**config.mk**
```make
export PLATFORM = asap7
export DESIGN_NAME = mac_dot_sequencer_flat
export DESIGN_NICKNAME = d
export VERILOG_FILES = /design/src/rtl/mac_dot_sequencer_if.sv /design/src/rtl/mac_dot_sequencer.sv /design/src/flat_wrapper.sv
export SDC_FILE = /design/constraint.sdc
export NUM_CORES = 1
export LEC_CHECK = 0
export ABC_AREA = 1
export BUFFER_PORTS_ARGS = -buffer_cell BUFx4_ASAP7_75t_R
export CAP_MARGIN = 25
export CORE_ASPECT_RATIO = 1.25
export CORE_UTILIZATION = 59
export CORNER = BC
export DETAILED_ROUTE_END_ITERATION = 10
export PLACE_DENSITY_LB_ADDON = 0.1
export SETUP_SLACK_MARGIN = 40.0
export SLEW_MARGIN = 20
export SYNTH_ARGS = -nofsm -noshare
export SYNTH_HDL_FRONTEND = slang
export SYNTH_SLANG_ARGS = --single-unit
```
**constraint.sdc**
```tcl
# times in ps, capacitances in fF
create_clock -name clock -period 430 [get_ports clock]
set_clock_uncertainty 20 [all_clocks]
set_input_delay 21.5 -clock clock [delete_from_list [all_inputs] [get_ports clock]]
set_output_delay 21.5 -clock clock [all_outputs]
set_load 2 [all_outputs]
```
**src/rtl/mac_dot_sequencer_if.sv**
```systemverilog
// Handshake and MAC-side signal bundle for the dot-product sequencer.
// slave is the sequencer's view; master is the view of the surrounding
// source, consumer and MAC.
interface mac_dot_sequencer_if #(
    parameter int LEN_W = 4
);
    logic             cmd_valid;
    logic             cmd_ready;
    logic [LEN_W-1:0] cmd_len;
    logic             in_valid;
    logic             in_ready;
    logic [3:0]       in_a;
    logic [3:0]       in_b;
    logic             out_valid;
    logic             out_ready;
    logic [7:0]       out_result;
    logic             out_overflow;
    logic [3:0]       mac_operand_a;
    logic [3:0]       mac_operand_b;
    logic             mac_reset;
    logic [7:0]       mac_result;

    modport slave (
        input  cmd_valid, cmd_len, in_valid, in_a, in_b, out_ready, mac_result,
        output cmd_ready, in_ready, out_valid, out_result, out_overflow,
               mac_operand_a, mac_operand_b, mac_reset
    );

    modport master (
        output cmd_valid, cmd_len, in_valid, in_a, in_b, out_ready, mac_result,
        input  cmd_ready, in_ready, out_valid, out_result, out_overflow,
               mac_operand_a, mac_operand_b, mac_reset
    );
endinterface

```
**src/rtl/mac_dot_sequencer.sv**
```systemverilog
// Dot-product sequencer: takes a length command, clears an external 4x4 MAC,
// streams operand pairs into it and presents the 8-bit accumulated sum with a
// sticky overflow flag on a valid/ready output.
module mac_dot_sequencer #(
    parameter int MAX_LEN = 15,
    parameter int LEN_W   = 4
) (
    input  logic               clock,
    input  logic               reset,
    mac_dot_sequencer_if.slave bus
);
    typedef enum logic [2:0] {
        IDLE  = 3'd0,
        CLEAR = 3'd1,
        ACCUM = 3'd2,
        DRAIN = 3'd3,
        DONE  = 3'd4
    } state_t;

    state_t           state_q;
    logic [LEN_W-1:0] len_q;
    logic [LEN_W-1:0] cnt_q;
    logic [LEN_W-1:0] cnt_d;
    logic             ovf_q;
    logic             ovf_d;
    logic [7:0]       out_result_q;
    logic             out_overflow_q;
    logic             cmd_ready_q;
    logic             in_ready_q;
    logic             out_valid_q;
    logic             clr_q;
    logic             fire;

    // Commands longer than the engine supports are truncated to MAX_LEN.
    function automatic logic [LEN_W-1:0] clamp_len(input logic [LEN_W-1:0] len);
        if (int'(len) > MAX_LEN) begin
            return LEN_W'(MAX_LEN);
        end
        return len;
    endfunction

    // True when adding a*b to the accumulator carries past 8 bits.
    function automatic logic sum_overflows(input logic [7:0] acc,
                                           input logic [3:0] a,
                                           input logic [3:0] b);
        logic [7:0] prod;
        logic [8:0] sum;
        prod = {4'd0, a} * {4'd0, b};
        sum  = {1'b0, acc} + {1'b0, prod};
        return sum[8];
    endfunction

    assign fire  = bus.in_valid & in_ready_q;
    assign cnt_d = cnt_q + LEN_W'(1);

    // Operands are zero unless a pair is actually being transferred, so the
    // free-running MAC only accumulates accepted data.
    assign bus.mac_operand_a = fire ? bus.in_a : 4'd0;
    assign bus.mac_operand_b = fire ? bus.in_b : 4'd0;
    assign bus.mac_reset     = reset | clr_q;
    assign bus.cmd_ready     = cmd_ready_q;
    assign bus.in_ready      = in_ready_q;
    assign bus.out_valid     = out_valid_q;
    assign bus.out_result    = out_result_q;
    assign bus.out_overflow  = out_overflow_q;

    // Sticky overflow update for the pair accepted this cycle.
    always_comb begin
        ovf_d = ovf_q;
        if (fire && sum_overflows(bus.mac_result, bus.in_a, bus.in_b)) begin
            ovf_d = 1'b1;
        end
    end

    // Command FSM; handshake outputs are registered alongside the state.
    always_ff @(posedge clock) begin
        if (reset) begin
            state_q        <= IDLE;
            len_q          <= '0;
            cnt_q          <= '0;
            ovf_q          <= 1'b0;
            out_result_q   <= 8'd0;
            out_overflow_q <= 1'b0;
            cmd_ready_q    <= 1'b1;
            in_ready_q     <= 1'b0;
            out_valid_q    <= 1'b0;
            clr_q          <= 1'b0;
        end else begin
            case (state_q)
                IDLE: begin
                    if (bus.cmd_valid) begin
                        len_q       <= clamp_len(bus.cmd_len);
                        cnt_q       <= '0;
                        ovf_q       <= 1'b0;
                        cmd_ready_q <= 1'b0;
                        clr_q       <= 1'b1;
                        state_q     <= CLEAR;
                    end
                end
                CLEAR: begin
                    clr_q <= 1'b0;
                    if (len_q == '0) begin
                        state_q <= DRAIN;
                    end else begin
                        in_ready_q <= 1'b1;
                        state_q    <= ACCUM;
                    end
                end
                ACCUM: begin
                    if (fire) begin
                        ovf_q <= ovf_d;
                        cnt_q <= cnt_d;
                        if (cnt_q == len_q - LEN_W'(1)) begin
                            in_ready_q <= 1'b0;
                            state_q    <= DRAIN;
                        end
                    end
                end
                DRAIN: begin
                    // The last pair's product has landed in the MAC by now.
                    out_result_q   <= bus.mac_result;
                    out_overflow_q <= ovf_q;
                    out_valid_q    <= 1'b1;
                    state_q        <= DONE;
                end
                DONE: begin
                    if (bus.out_ready) begin
                        out_valid_q <= 1'b0;
                        cmd_ready_q <= 1'b1;
                        state_q     <= IDLE;
                    end
                end
                default: begin
                    cmd_ready_q <= 1'b1;
                    in_ready_q  <= 1'b0;
                    out_valid_q <= 1'b0;
                    clr_q       <= 1'b0;
                    state_q     <= IDLE;
                end
            endcase
        end
    end
endmodule

```
**src/flat_wrapper.sv**
```systemverilog
// flat-port wrapper written by rule: the top's interface ports become plain ports
module mac_dot_sequencer_flat 
#(
    parameter int MAX_LEN = 15,
    parameter int LEN_W   = 4
)
  (clock, reset, bus_cmd_valid, bus_cmd_len, bus_in_valid, bus_in_a, bus_in_b, bus_out_ready, bus_mac_result, bus_cmd_ready, bus_in_ready, bus_out_valid, bus_out_result, bus_out_overflow, bus_mac_operand_a, bus_mac_operand_b, bus_mac_reset);
  mac_dot_sequencer_if #(.LEN_W(LEN_W)) bus_i ();
  input  logic clock;
  input  logic reset;
  input wire logic [$bits(bus_i.cmd_valid)-1:0] bus_cmd_valid;
  input wire logic [$bits(bus_i.cmd_len)-1:0] bus_cmd_len;
  input wire logic [$bits(bus_i.in_valid)-1:0] bus_in_valid;
  input wire logic [$bits(bus_i.in_a)-1:0] bus_in_a;
  input wire logic [$bits(bus_i.in_b)-1:0] bus_in_b;
  input wire logic [$bits(bus_i.out_ready)-1:0] bus_out_ready;
  input wire logic [$bits(bus_i.mac_result)-1:0] bus_mac_result;
  output wire logic [$bits(bus_i.cmd_ready)-1:0] bus_cmd_ready;
  output wire logic [$bits(bus_i.in_ready)-1:0] bus_in_ready;
  output wire logic [$bits(bus_i.out_valid)-1:0] bus_out_valid;
  output wire logic [$bits(bus_i.out_result)-1:0] bus_out_result;
  output wire logic [$bits(bus_i.out_overflow)-1:0] bus_out_overflow;
  output wire logic [$bits(bus_i.mac_operand_a)-1:0] bus_mac_operand_a;
  output wire logic [$bits(bus_i.mac_operand_b)-1:0] bus_mac_operand_b;
  output wire logic [$bits(bus_i.mac_reset)-1:0] bus_mac_reset;
  assign bus_i.cmd_valid = bus_cmd_valid;
  assign bus_i.cmd_len = bus_cmd_len;
  assign bus_i.in_valid = bus_in_valid;
  assign bus_i.in_a = bus_in_a;
  assign bus_i.in_b = bus_in_b;
  assign bus_i.out_ready = bus_out_ready;
  assign bus_i.mac_result = bus_mac_result;
  assign bus_cmd_ready = bus_i.cmd_ready;
  assign bus_in_ready = bus_i.in_ready;
  assign bus_out_valid = bus_i.out_valid;
  assign bus_out_result = bus_i.out_result;
  assign bus_out_overflow = bus_i.out_overflow;
  assign bus_mac_operand_a = bus_i.mac_operand_a;
  assign bus_mac_operand_b = bus_i.mac_operand_b;
  assign bus_mac_reset = bus_i.mac_reset;
  mac_dot_sequencer #(.MAX_LEN(MAX_LEN), .LEN_W(LEN_W)) u_core (.clock(clock), .reset(reset), .bus(bus_i));
endmodule
```
==> run_results.csv, run 1 <==
group,metric,value,unit
run_status,status,"finished, final reports clean",
synthesis,synth_ff_type,"DFFHQNx1",
power,ir_worst_vdd,2.18,mV
power,power_leakage,23.2,nW
die,boundaryPins,46,
clock_tree,clk_pin_slew,30,ps
drt,wl_per_cell,1.41,um
synthesis,synthCells,223,
synthesis,yosys_warnings,1,
timing,max_slew_margin,73.0,%
die,die_x,8.02,um
grt,use_m4,3.08,%
clock_tree,cts_buffers,3,
drt,post-route-drc-count,0,
grt,grt_pass1_wl,842,um
drt,vias_per_cell,5.84,
power,p_per_area,9260,nW/um2
grt,grt.overflow.total,0,
setup_path,critPathLaunchType,"primary input",
setup_path,critPathKind,"primary input to register",
setup_path,critPathMaxFanout,7,
min_path,hold_class,"primary input to register",
timing,rsz0062_at_grt,"no",
synthesis,synth_area_per_cell,0.120,um2
final_layout,finalInstanceArea,34.7,um2
grt,grt_pass1_vias,2046,
setup_path,critPathRequiredTime,438,ps
die,dieArea,76.5,um2
synthesis,synthesis.area,26.8,um2
grt,grt_max_degree,17,
drt,antenna_left,0,
place,gp_congestion,0.545,
synthesis,ys_seq_area_share,27.2,%
timing,worstMarginPinSlew,86.5,ps
clock_tree,clk_latency,36,ps
synthesis,synth.distinct_cells,36,
timing,fmax,3.81,GHz
synthesis,ys_ff_latch,25,
place,io_buffers,45,
timing,setup_violations,0,
die,core,43.7,um2
grt,top_usage_layer,"M3",
timing,slew_violations,0,
timing,period_needed,262,ps
timing,fin_crit_sh,61.0,%
timing,hold_violations,0,
final_layout,multi_input_area,16.9,um2
final_layout,mostFrequentLayoutCell,"BUFx4",
die,fp.dieH,9.53,um
drt,totalWireLength,490,um
place,place_area,32.4,um2
grt,grt_usage,8.48,%
final_layout,nNetsFinal,325,
die,start_util,61.3,%
timing,setup_tns,0,ps
drt,drt_pass1_iterations,2,
grt,grt_use_m3,19.2,%
drt,drtIter0Drc,43,
clock_tree,htreeDepth,1,
setup_path,endpoint_kind,"register",
setup_path,cp.arrival,270,ps
grt,m2_usage,15.3,%
place,dp_hpwl,389,um
final_layout,drive_gt1_share,49.5,%
synthesis,async_flop_share,0,%
final_layout,final_cell_mix,"BUFx4 (45), INVx1 (43), BUFx2 (31), OA21x2 (26), DFFHQNx1 (25)",
final_layout,syn_to_final_growth,29.6,%
clock_tree,cts.path.max_buffers,2,
final_layout,fillCellCount,236,
synthesis,syn_nets,254,
final_layout,n_antenna_cell,0,
clock_tree,cts_tree,"done",
die,rows,27,
drt,vias,2026,
clock_tree,cts-root-buf,"BUFx2",
clock_tree,clkSinkCount,25,
flow_run,maxCapViolCount,0,
final_layout,regArea,7.29,um2
timing repair:
action | 4_1_cts | 5_1_grt
hold buffers | 27 | 0
endpoints found under the hold margin | 19 | 0
setup buffers | 0 | 0
gates resized for setup | 0 | 0
Yosys cell counts (2+ instances only):
| cell | instances | area, um2 |
|---|---|---|
| AND2x2 | 12 | 1.05 |
| AND2x4 | 2 | 0.292 |
| AND3x1 | 16 | 1.40 |
| AO21x1 | 7 | 0.612 |
| AO32x1 | 2 | 0.233 |
| AOI21x1 | 10 | 1.17 |
| BUFx2 | 5 | 0.365 |
| DFFHQNx1 | 25 | 7.29 |
| FAx1 | 6 | 1.22 |
| INVx1 | 43 | 1.88 |
| NAND2x1 | 15 | 1.31 |
| NAND2x2 | 2 | 0.292 |
| NOR2x1 | 9 | 0.787 |
| NOR2x2 | 3 | 0.437 |
| OA211x2 | 2 | 0.233 |
| OA21x2 | 26 | 2.65 |
| OAI21x1 | 6 | 0.700 |
| XNOR2x2 | 3 | 0.481 |
| XOR2x2 | 12 | 1.92 |
metal layers:
metal	vias up	wire (um)
M7	-	0
M6	0	0
M5	0	22
M4	23	43
M3	85	259
M2	1070	165
M1	848	-
cells by family (layout without fill, tap and decap cells):
group           Yosys count  after routing  synth area share (%)
simple gates             65             65                  23.9
compound gates           61             61                  25.3
buf+inv                  50            120                  9.48
flops                    25             25                  27.2
xor+xnor                 15             15                  8.99
fa+ha+maj                 7              7                  5.07
sequential cells by signal (all words and copies together), names as in the netlist:
signal / cells
u_core.bus.cmd_ready: 1
u_core.bus.in_ready: 1
u_core.bus.out_overflow: 1
u_core.bus.out_result: 8
u_core.bus.out_valid: 1
u_core.clr_q: 1
u_core.cnt_q: 4
u_core.len_q: 4
u_core.ovf_q: 1
u_core.state_q: 3
worst max-delay path, stage by stage:
cell     delay [ps]
BUFx4            19
AND2x2           17
AO21x1           17
OA21x2           13
XOR2x2           25
FAx1             41
FAx1             35
INVx1            10
AO22x1           22
AOI21x1          11
OAI21x1           9
AOI21x1          10
OAI21x1           8
AOI21x1           9
per-stage QoR:
step                      worst slack, ps  total power, mW  util [%]  hold WS, ps  instances
after detailed placement              126            0.280      74.2         16.4        316
after floorplan                       150            0.249         -         7.07        223
after global placement                131            0.279      74.2         16.2        316
final                                 168            0.321      79.4         2.39        347
after global routing                  159            0.331      79.4        0.759        347
after CTS                             169            0.321      79.4         1.32        347
where the power goes:
| group | switching (mW) | leakage (nW) | total [mW] | internal (mW) |
|---|---|---|---|---|
| logic | 0.0791 | 19.0 | 0.165 | 0.0861 |
| clock network | 0.0266 | 0.174 | 0.0391 | 0.0125 |
| registers | 0.0103 | 4.07 | 0.117 | 0.107 |
| total | 0.116 | 23.2 | 0.321 | 0.205 |
cell type report:
type                       count  area share (%)
clock buffer                   4           0.841
tap                           54            4.54
multi-input combinational    148            48.8
sequential                    25            21.0
timing repair buffer          72            18.9
inverter                      44            5.84
worst paths after layout:
path                            cells past startpoint                       to                    start  slack (ps)
worst max-delay path                               14             u_core.ovf_q              bus_in_b[2]         168
worst min-delay path                                4        u_core.state_q[2]            bus_out_ready           2
worst max register to register                      8          u_core.cnt_q[3]        u_core.state_q[1]         219
worst min register to register                      1  u_core.bus.out_overflow  u_core.bus.out_overflow          17
Note: power is estimated with default switching activity, not from simulation.
==> run 2: changes to the inputs <==
Settings changed: ABC_AREA 1 to 0, CORE_UTILIZATION 59 to 50.
Clock period 430 ps to 228 ps, I/O delays scaled along.
==> run 2 against run 1 <==
  * The run now ends with negative setup slack unresolved
  * Utilization is 4.8 points lower
  * Routed wire length is 24% higher
  * Synthesized area is 2.1% higher
  * Cell count is 16% higher
  * Combinational power grew to 2.8 times the previous value
  * Sequential power is 130% higher
  * Sequential share of layout area is 2.4 points lower
  * Via count is 18% higher
  * Non-clock buffer count is 45 higher
  * Global-route usage is 0.15 points lower
  * Flip-flop and latch count stayed put
  * Worst setup slack worse by 180 ps
==> run_results.csv, run 2 <==
group,metric,value,unit
min_path,worstHoldStart,"bus_cmd_len[2]",
setup_path,critPathRequiredTime,236,ps
place,place_area,34.9,um2
setup_path,crit_chain,"BUFx12f, AND2x4, XNOR2x2, XNOR2x2, FAx1, BUFx3, FAx1, OA22x2, OR3x1, OA21x2, AO21x1, AND4x2",
timing,slew_violations,0,
power,power_leakage,28.0,nW
final_layout,syn_to_final_growth,44.4,%
grt,grt_pass1_vias,2409,
synthesis,synth_ff_type,"DFFHQNx1",
setup_path,path_buf_inv,2,
power,ir_worst_vdd,5.12,mV
die,boundaryPins,46,
setup_path,critPathMaxFanout,4,
place,gp_congestion,0.518,
clock_tree,cts_buffers,3,
place,pre_cts_ws,-66.2,ps
drt,drt_pass1_iterations,2,
timing,max_slew_margin,72.9,%
synthesis,synth_commonest_cells,"INVx1 (31), DFFHQNx1 (25), AND3x1 (22)",
clock_tree,cts_tree,"done",
setup_path,critPathSlowestCell,"FAx1",
setup_path,crit_start,"bus_in_b[2]",
clock_tree,clk_latency,37,ps
drt,vias_per_cell,5.98,
final_layout,final_cell_mix,"BUFx4 (41), BUFx2 (39), INVx1 (31), BUFx3 (31)",
drt,post-route-drc-count,0,
setup_path,rr_startpoint,"u_core.state_q[0]",
clock_tree,cts.path.max_buffers,2,
setup_path,cp_slowest_stage_delay,36,ps
synthesis,synth_top_area_share,26.7,%
final_layout,largest_reg_flops,8,
synthesis,yosys_warnings,1,
drt,vias,2399,
final_layout,drive_gt1_share,57.8,%
die,dieArea,88.4,um2
grt,grt.overflow.total,0,
clock_tree,htreeDepth,1,
final_layout,finalInstanceArea,39.5,um2
timing,worst_slack,-14.5,ps
drt,totalWireLength,606,um
timing,setup_violations,1,
clock_tree,clkSinkCount,25,
timing,setup_tns,-14.5,ps
run_status,failed_checks,"negative setup slack",
run_status,status,"finished with violations",
synthesis,synth_most_common_cell,"INVx1",
drt,routed-wl-m4,36,um
min_path,hold_class,"primary input to register",
drt,m2Wirelength,202,um
drt,wl_per_cell,1.51,um
die,die_x,8.61,um
clock_tree,cts-root-buf,"BUFx2",
timing,fmax,4.12,GHz
timing,fin_crit_sh,106,%
timing,worstMarginPinSlew,86.7,ps
die,rows,30,
synthesis,ys_ff_latch,25,
power,p_per_area,21200,nW/um2
clock_tree,clk_pin_slew,30,ps
synthesis,yosys-top-cells-area,"DFFHQNx1 (27%), OA211x2 (7.7%), AND3x1 (7.0%)",
drt,drtIter0Drc,31,
flow_run,maxCapViolCount,0,
place,io_buffers,45,
die,fp.dieH,10.3,um
setup_path,endpoint_kind,"register",
timing,hold_violations,0,
die,core,52.9,um2
timing,period_needed,243,ps
die,start_util,51.7,%
synthesis,async_flop_share,0,%
setup_path,critPathTopFamily,"adder cells",
place,dp_hpwl,435,um
grt,grt_pass1_wl,995,um
synthesis,synth.distinct_cells,32,
synthesis,synthesis.area,27.3,um2
grt,grt_max_degree,20,
synthesis,synthCells,233,
final_layout,mostFrequentLayoutCell,"BUFx4",
setup_path,critPathKind,"primary input to register",
drt,antenna_left,0,
grt,grt_usage,8.33,%
synthesis,synth_area_per_cell,0.117,um2
setup_path,cp.arrival,250,ps
synthesis,synth_top_cell_by_area,"DFFHQNx1",
synthesis,ys_seq_area_share,26.7,%
final_layout,nNetsFinal,373,
timing,rsz0062_at_grt,"yes",
setup_path,critPathLaunchType,"primary input",
drt,wl_m3,331,um
power,power,0.837,mW
final_layout,n_antenna_cell,0,
synthesis,syn_nets,264,
-- run 2: cell count changes in the layout (fill, tap and decap cells not counted), sizes merged, moves of 7 or more --
cell / previous run / this run
OA211: 2 / 18
XOR2: 12 / 5
OR3: 0 / 9
AND4: 0 / 7
INV: 44 / 34
BUF: 76 / 121
OA21: 26 / 12
-- run 2: repair_timing --
| action | CTS | global route |
|---|---|---|
| gates resized for setup | 13 | 5 |
| hold endpoints to repair | 19 | 3 |
| pin swaps | 15 | 9 |
| setup buffers | 8 | 2 |
| cloned | 0 | 2 |
| hold buffers | 32 | 3 |
| endpoints found under the setup margin | 9 | 22 |
-- run 2: cell families after synthesis --
group	after synthesis	synth area share, %
AOI/OAI and AO/OA	54	21.8
xor gates and xnor gates	12	7.04
adders and majority gates	8	5.44
buffers and inverters	47	9.97
DFF	25	26.7
and+or+nand+nor	87	29.1
-- run 2: worst paths after layout --
path | end | slack, ps | depth (start not counted)
max reg2reg | u_core.cnt_q[3] | 35 | 6
max | u_core.ovf_q | -15 | 12
min reg2reg | u_core.ovf_q | 28 | 2
min | u_core.len_q[2] | 2 | 4
-- run 2: through the flow --
stage               cells  util, %  hold slack, ps
global placement      350     66.0            8.94
detailed placement    350     66.0            9.10
finish                401     74.6            1.67
CTS                   394     73.4           0.997
global route          401     74.6            1.40
floorplan             233        -           0.250
-- run 2: worst reg2reg max path, stage by stage, from the launching register on --
cell and delay [ps]:
DFFHQNx2 55, INVx3 7, OR5x2 40, AO21x2 22, NOR2x1 8, AND3x1 18
OA21x2 15
-- run 2: cell type report --
type / count / area (um2)
Clock buffer: 4 / 0.452
Fill cell: 277 / 13.4
Inverter: 34 / 1.55
Multi-Input combinational cell: 161 / 17.5
Sequential cell: 25 / 7.33
Tap cell: 60 / 1.75
Timing Repair Buffer: 117 / 10.9
-- run 2: power by group --
group | leakage (nW) | internal [mW] | switching [mW]
clock | 0.359 | 0.0479 | 0.0514
sequential | 4.19 | 0.230 | 0.0388
combinational | 23.5 | 0.272 | 0.196
total | 28.0 | 0.550 | 0.286
-- run 2: per-layer routing --
metal | vias to the layer above | GRT usage [%] | share of wire, %
M3 | 122 | 19.3 | 55
M5 | 2 | 3.89 | 5.8
M2 | 1247 | 15.3 | 33
M7 | - | 0 | 0
M6 | 0 | 0 | 0
M1 | 987 | - | -
M4 | 41 | 1.51 | 5.9
==> run 3: changes to the inputs <==
--- a/config.mk
+++ b/config.mk
@@ -11,5 +11,7 @@
 export CORE_ASPECT_RATIO = 1.25
-export CORE_UTILIZATION = 50
+export CORE_UTILIZATION = 51
 export CORNER = BC
+export CTS_BUF_LIST = BUFx4_ASAP7_75t_R
 export DETAILED_ROUTE_END_ITERATION = 10
+export HOLD_SLACK_MARGIN = 3.0
 export PLACE_DENSITY_LB_ADDON = 0.1
==> constraint.sdc (replaced) <==
# times in ps, capacitances in fF
create_clock -name clock -period 228 [get_ports clock]
set_clock_uncertainty 20 [all_clocks]
set_input_delay 45.6 -clock clock [delete_from_list [all_inputs] [get_ports clock]]
set_output_delay 45.6 -clock clock [all_outputs]
set_load 2 [all_outputs]
==> run 3 against run 2 <==
  * The flow still finishes with violations (negative setup slack)
  * Utilization decreased by 3.3 points
  * Worst setup slack got worse by 25 ps
  * Sequential share of layout area increased by 1.0 points
  * Via count decreased by 7.1%
  * Power decreased by 4.0%
  * Count of clock-buffer cells in the layout decreased by 1
  * Clock power decreased by 14%
  * Flip-flop and latch count unchanged
==> run_results.csv, run 3 (synthesis results as in run 2) <==
group,metric,value,unit
run_status,status,"finished with violations",
run_status,failed_checks,"negative setup slack",
timing,fin_crit_sh,117,%
die,fp.dieH,10.2,um
grt,grt.overflow.total,0,
final_layout,nNetsFinal,344,
power,p_sw,0.280,mW
drt,drtIter0Drc,39,
min_path,hold_class,"primary input to register",
clock_tree,cts_tree,"done",
setup_path,critPathRequiredTime,241,ps
timing,slew_violations,0,
setup_path,crit_chain,"BUFx12f, AND2x4, XNOR2x2, XNOR2x2, FAx1, BUFx3, FAx1, OA22x2, OR3x1, OA21x2, AO21x1, AND4x2",
final_layout,final_cell_mix,"BUFx3 (40), BUFx4 (35), INVx1 (29), AND3x1 (22), DFFHQNx1 (22)",
place,dp_hpwl,427,um
final_layout,drive_gt1_share,54.2,%
final_layout,syn_to_final_growth,37.0,%
flow_run,maxCapViolCount,0,
final_layout,n_antenna_cell,0,
timing,fmax,3.73,GHz
power,power,0.803,mW
power,combPwrFrac,56.1,%
clock_tree,clk_pin_slew,21,ps
setup_path,cp_slowest_stage_delay,33,ps
drt,post-route-drc-count,0,
drt,drt_pass1_iterations,4,
die,start_util,52.1,%
die,die_x,8.55,um
setup_path,cp.arrival,281,ps
power,p_int,0.524,mW
final_layout,final_util,71.3,%
timing,rsz0062_at_grt,"yes",
grt,grt_pass1_vias,2257,
grt,grt_pass1_wl,908,um
setup_path,critPathKind,"primary input to register",
timing,hold_violations,0,
clock_tree,clk_latency,41,ps
place,gp_congestion,0.559,
power,ir_worst_vdd,4.26,mV
place,io_buffers,45,
die,boundaryPins,46,
drt,vias,2229,
drt,totalWireLength,540,um
drt,antenna_left,0,
power,p_per_area,21500,nW/um2
drt,wl_per_cell,1.45,um
power,power_leakage,26.9,nW
clock_tree,cts_buffers,3,
die,dieArea,87.1,um2
setup_path,critPathMaxFanout,3,
clock_tree,cts.path.max_buffers,2,
power,sw_frac_of_total,34.8,%
die,core,52.5,um2
timing,worstMarginPinSlew,44.8,ps
timing,period_needed,268,ps
final_layout,mostFrequentLayoutCell,"BUFx3",
clock_tree,htreeDepth,1,
power,power.share.clock,10.6,%
setup_path,endpoint_kind,"register",
drt,vias_per_cell,5.99,
die,rows,30,
timing,setup_violations,1,
timing,worst_slack,-39.8,ps
final_layout,largest_reg_flops,8,
grt,grt_usage,8.18,%
clock_tree,cts-root-buf,"BUFx4",
clock_tree,clkSinkCount,25,
power,power_frac_seq,33.3,%
setup_path,critPathSlowestCell,"FAx1",
setup_path,critPathLaunchType,"primary input",
timing,max_slew_margin,86.0,%
grt,grt_max_degree,15,
## run 3: cell count changes in the layout (fill, tap and decap cells not counted), moves of 2 or more
cell,change
BUFx2,-38
BUFx3,+9
BUFx4,-6
BUFx4f,+8
BUFx6f,-4
INVx1,-2
INVx2,+5
## run 3: final timing paths
check,start,end,slack [ps],cells after the start
worst max register to register,u_core.bus.in_ready,u_core.bus.in_ready,30,9
worst min register to register,u_core.ovf_q,u_core.ovf_q,27,2
worst max-delay path,bus_in_a[1],u_core.ovf_q,-40,12
worst min-delay path,reset,u_core.bus.cmd_ready,6,2
## run 3: repair_timing
item,CTS,global route
setup buffers,9,3
hold endpoints to repair,3,0
pin swaps,18,3
setup endpoints to repair,15,20
cloned,1,0
hold buffers,1,0
resized for setup,25,2
## run 3: critical path, delay by kind of cell
kind            cells  cell delay [ps]
buf+inv             2               27
compound gates      3               50
fa+ha+maj           2               62
xor+xnor            2               47
simple gates        3               47
## run 3: per-stage QoR
stage	instances	hold WS (ps)	setup TNS, ps	cell area [um2]	setup slack, ps
floorplan	233	25.6	-92.0	27.8	-92.0
global placement	354	26.7	-97.1	35.2	-97.1
detailed placement	354	26.6	-99.9	35.2	-99.9
CTS	369	5.94	-39.8	37.1	-39.8
global route	372	5.80	-46.6	37.4	-46.6
finish	372	6.17	-39.8	37.4	-39.8
## run 3: final cells by class
cell class,count,area [um2]
sequential,25,7.33
multi-input combinational,161,17.5
fill,297,15.0
tap,60,1.75
clock inverter,1,0.0583
clock buffer,3,0.306
inverter,34,1.56
timing repair buffer,87,8.88
timing repair inverter,1,0.0583
## run 3: layer usage
metal	routed length, um	GRT usage, %
M2	184	15.2
M3	289	18.7
M4	40	2.54
M5	25	2.93
M6	0	0
M7	0	0
## run 3: power groups by stage
stage,clock (mW),combinational [mW],sequential [mW]
final,0.0854,0.450,0.267
after global routing,0.0911,0.470,0.270
after CTS,0.0869,0.437,0.269
after detailed placement,0,0.403,0.277
after global placement,0,0.402,0.278
after floorplan,0,0.326,0.263
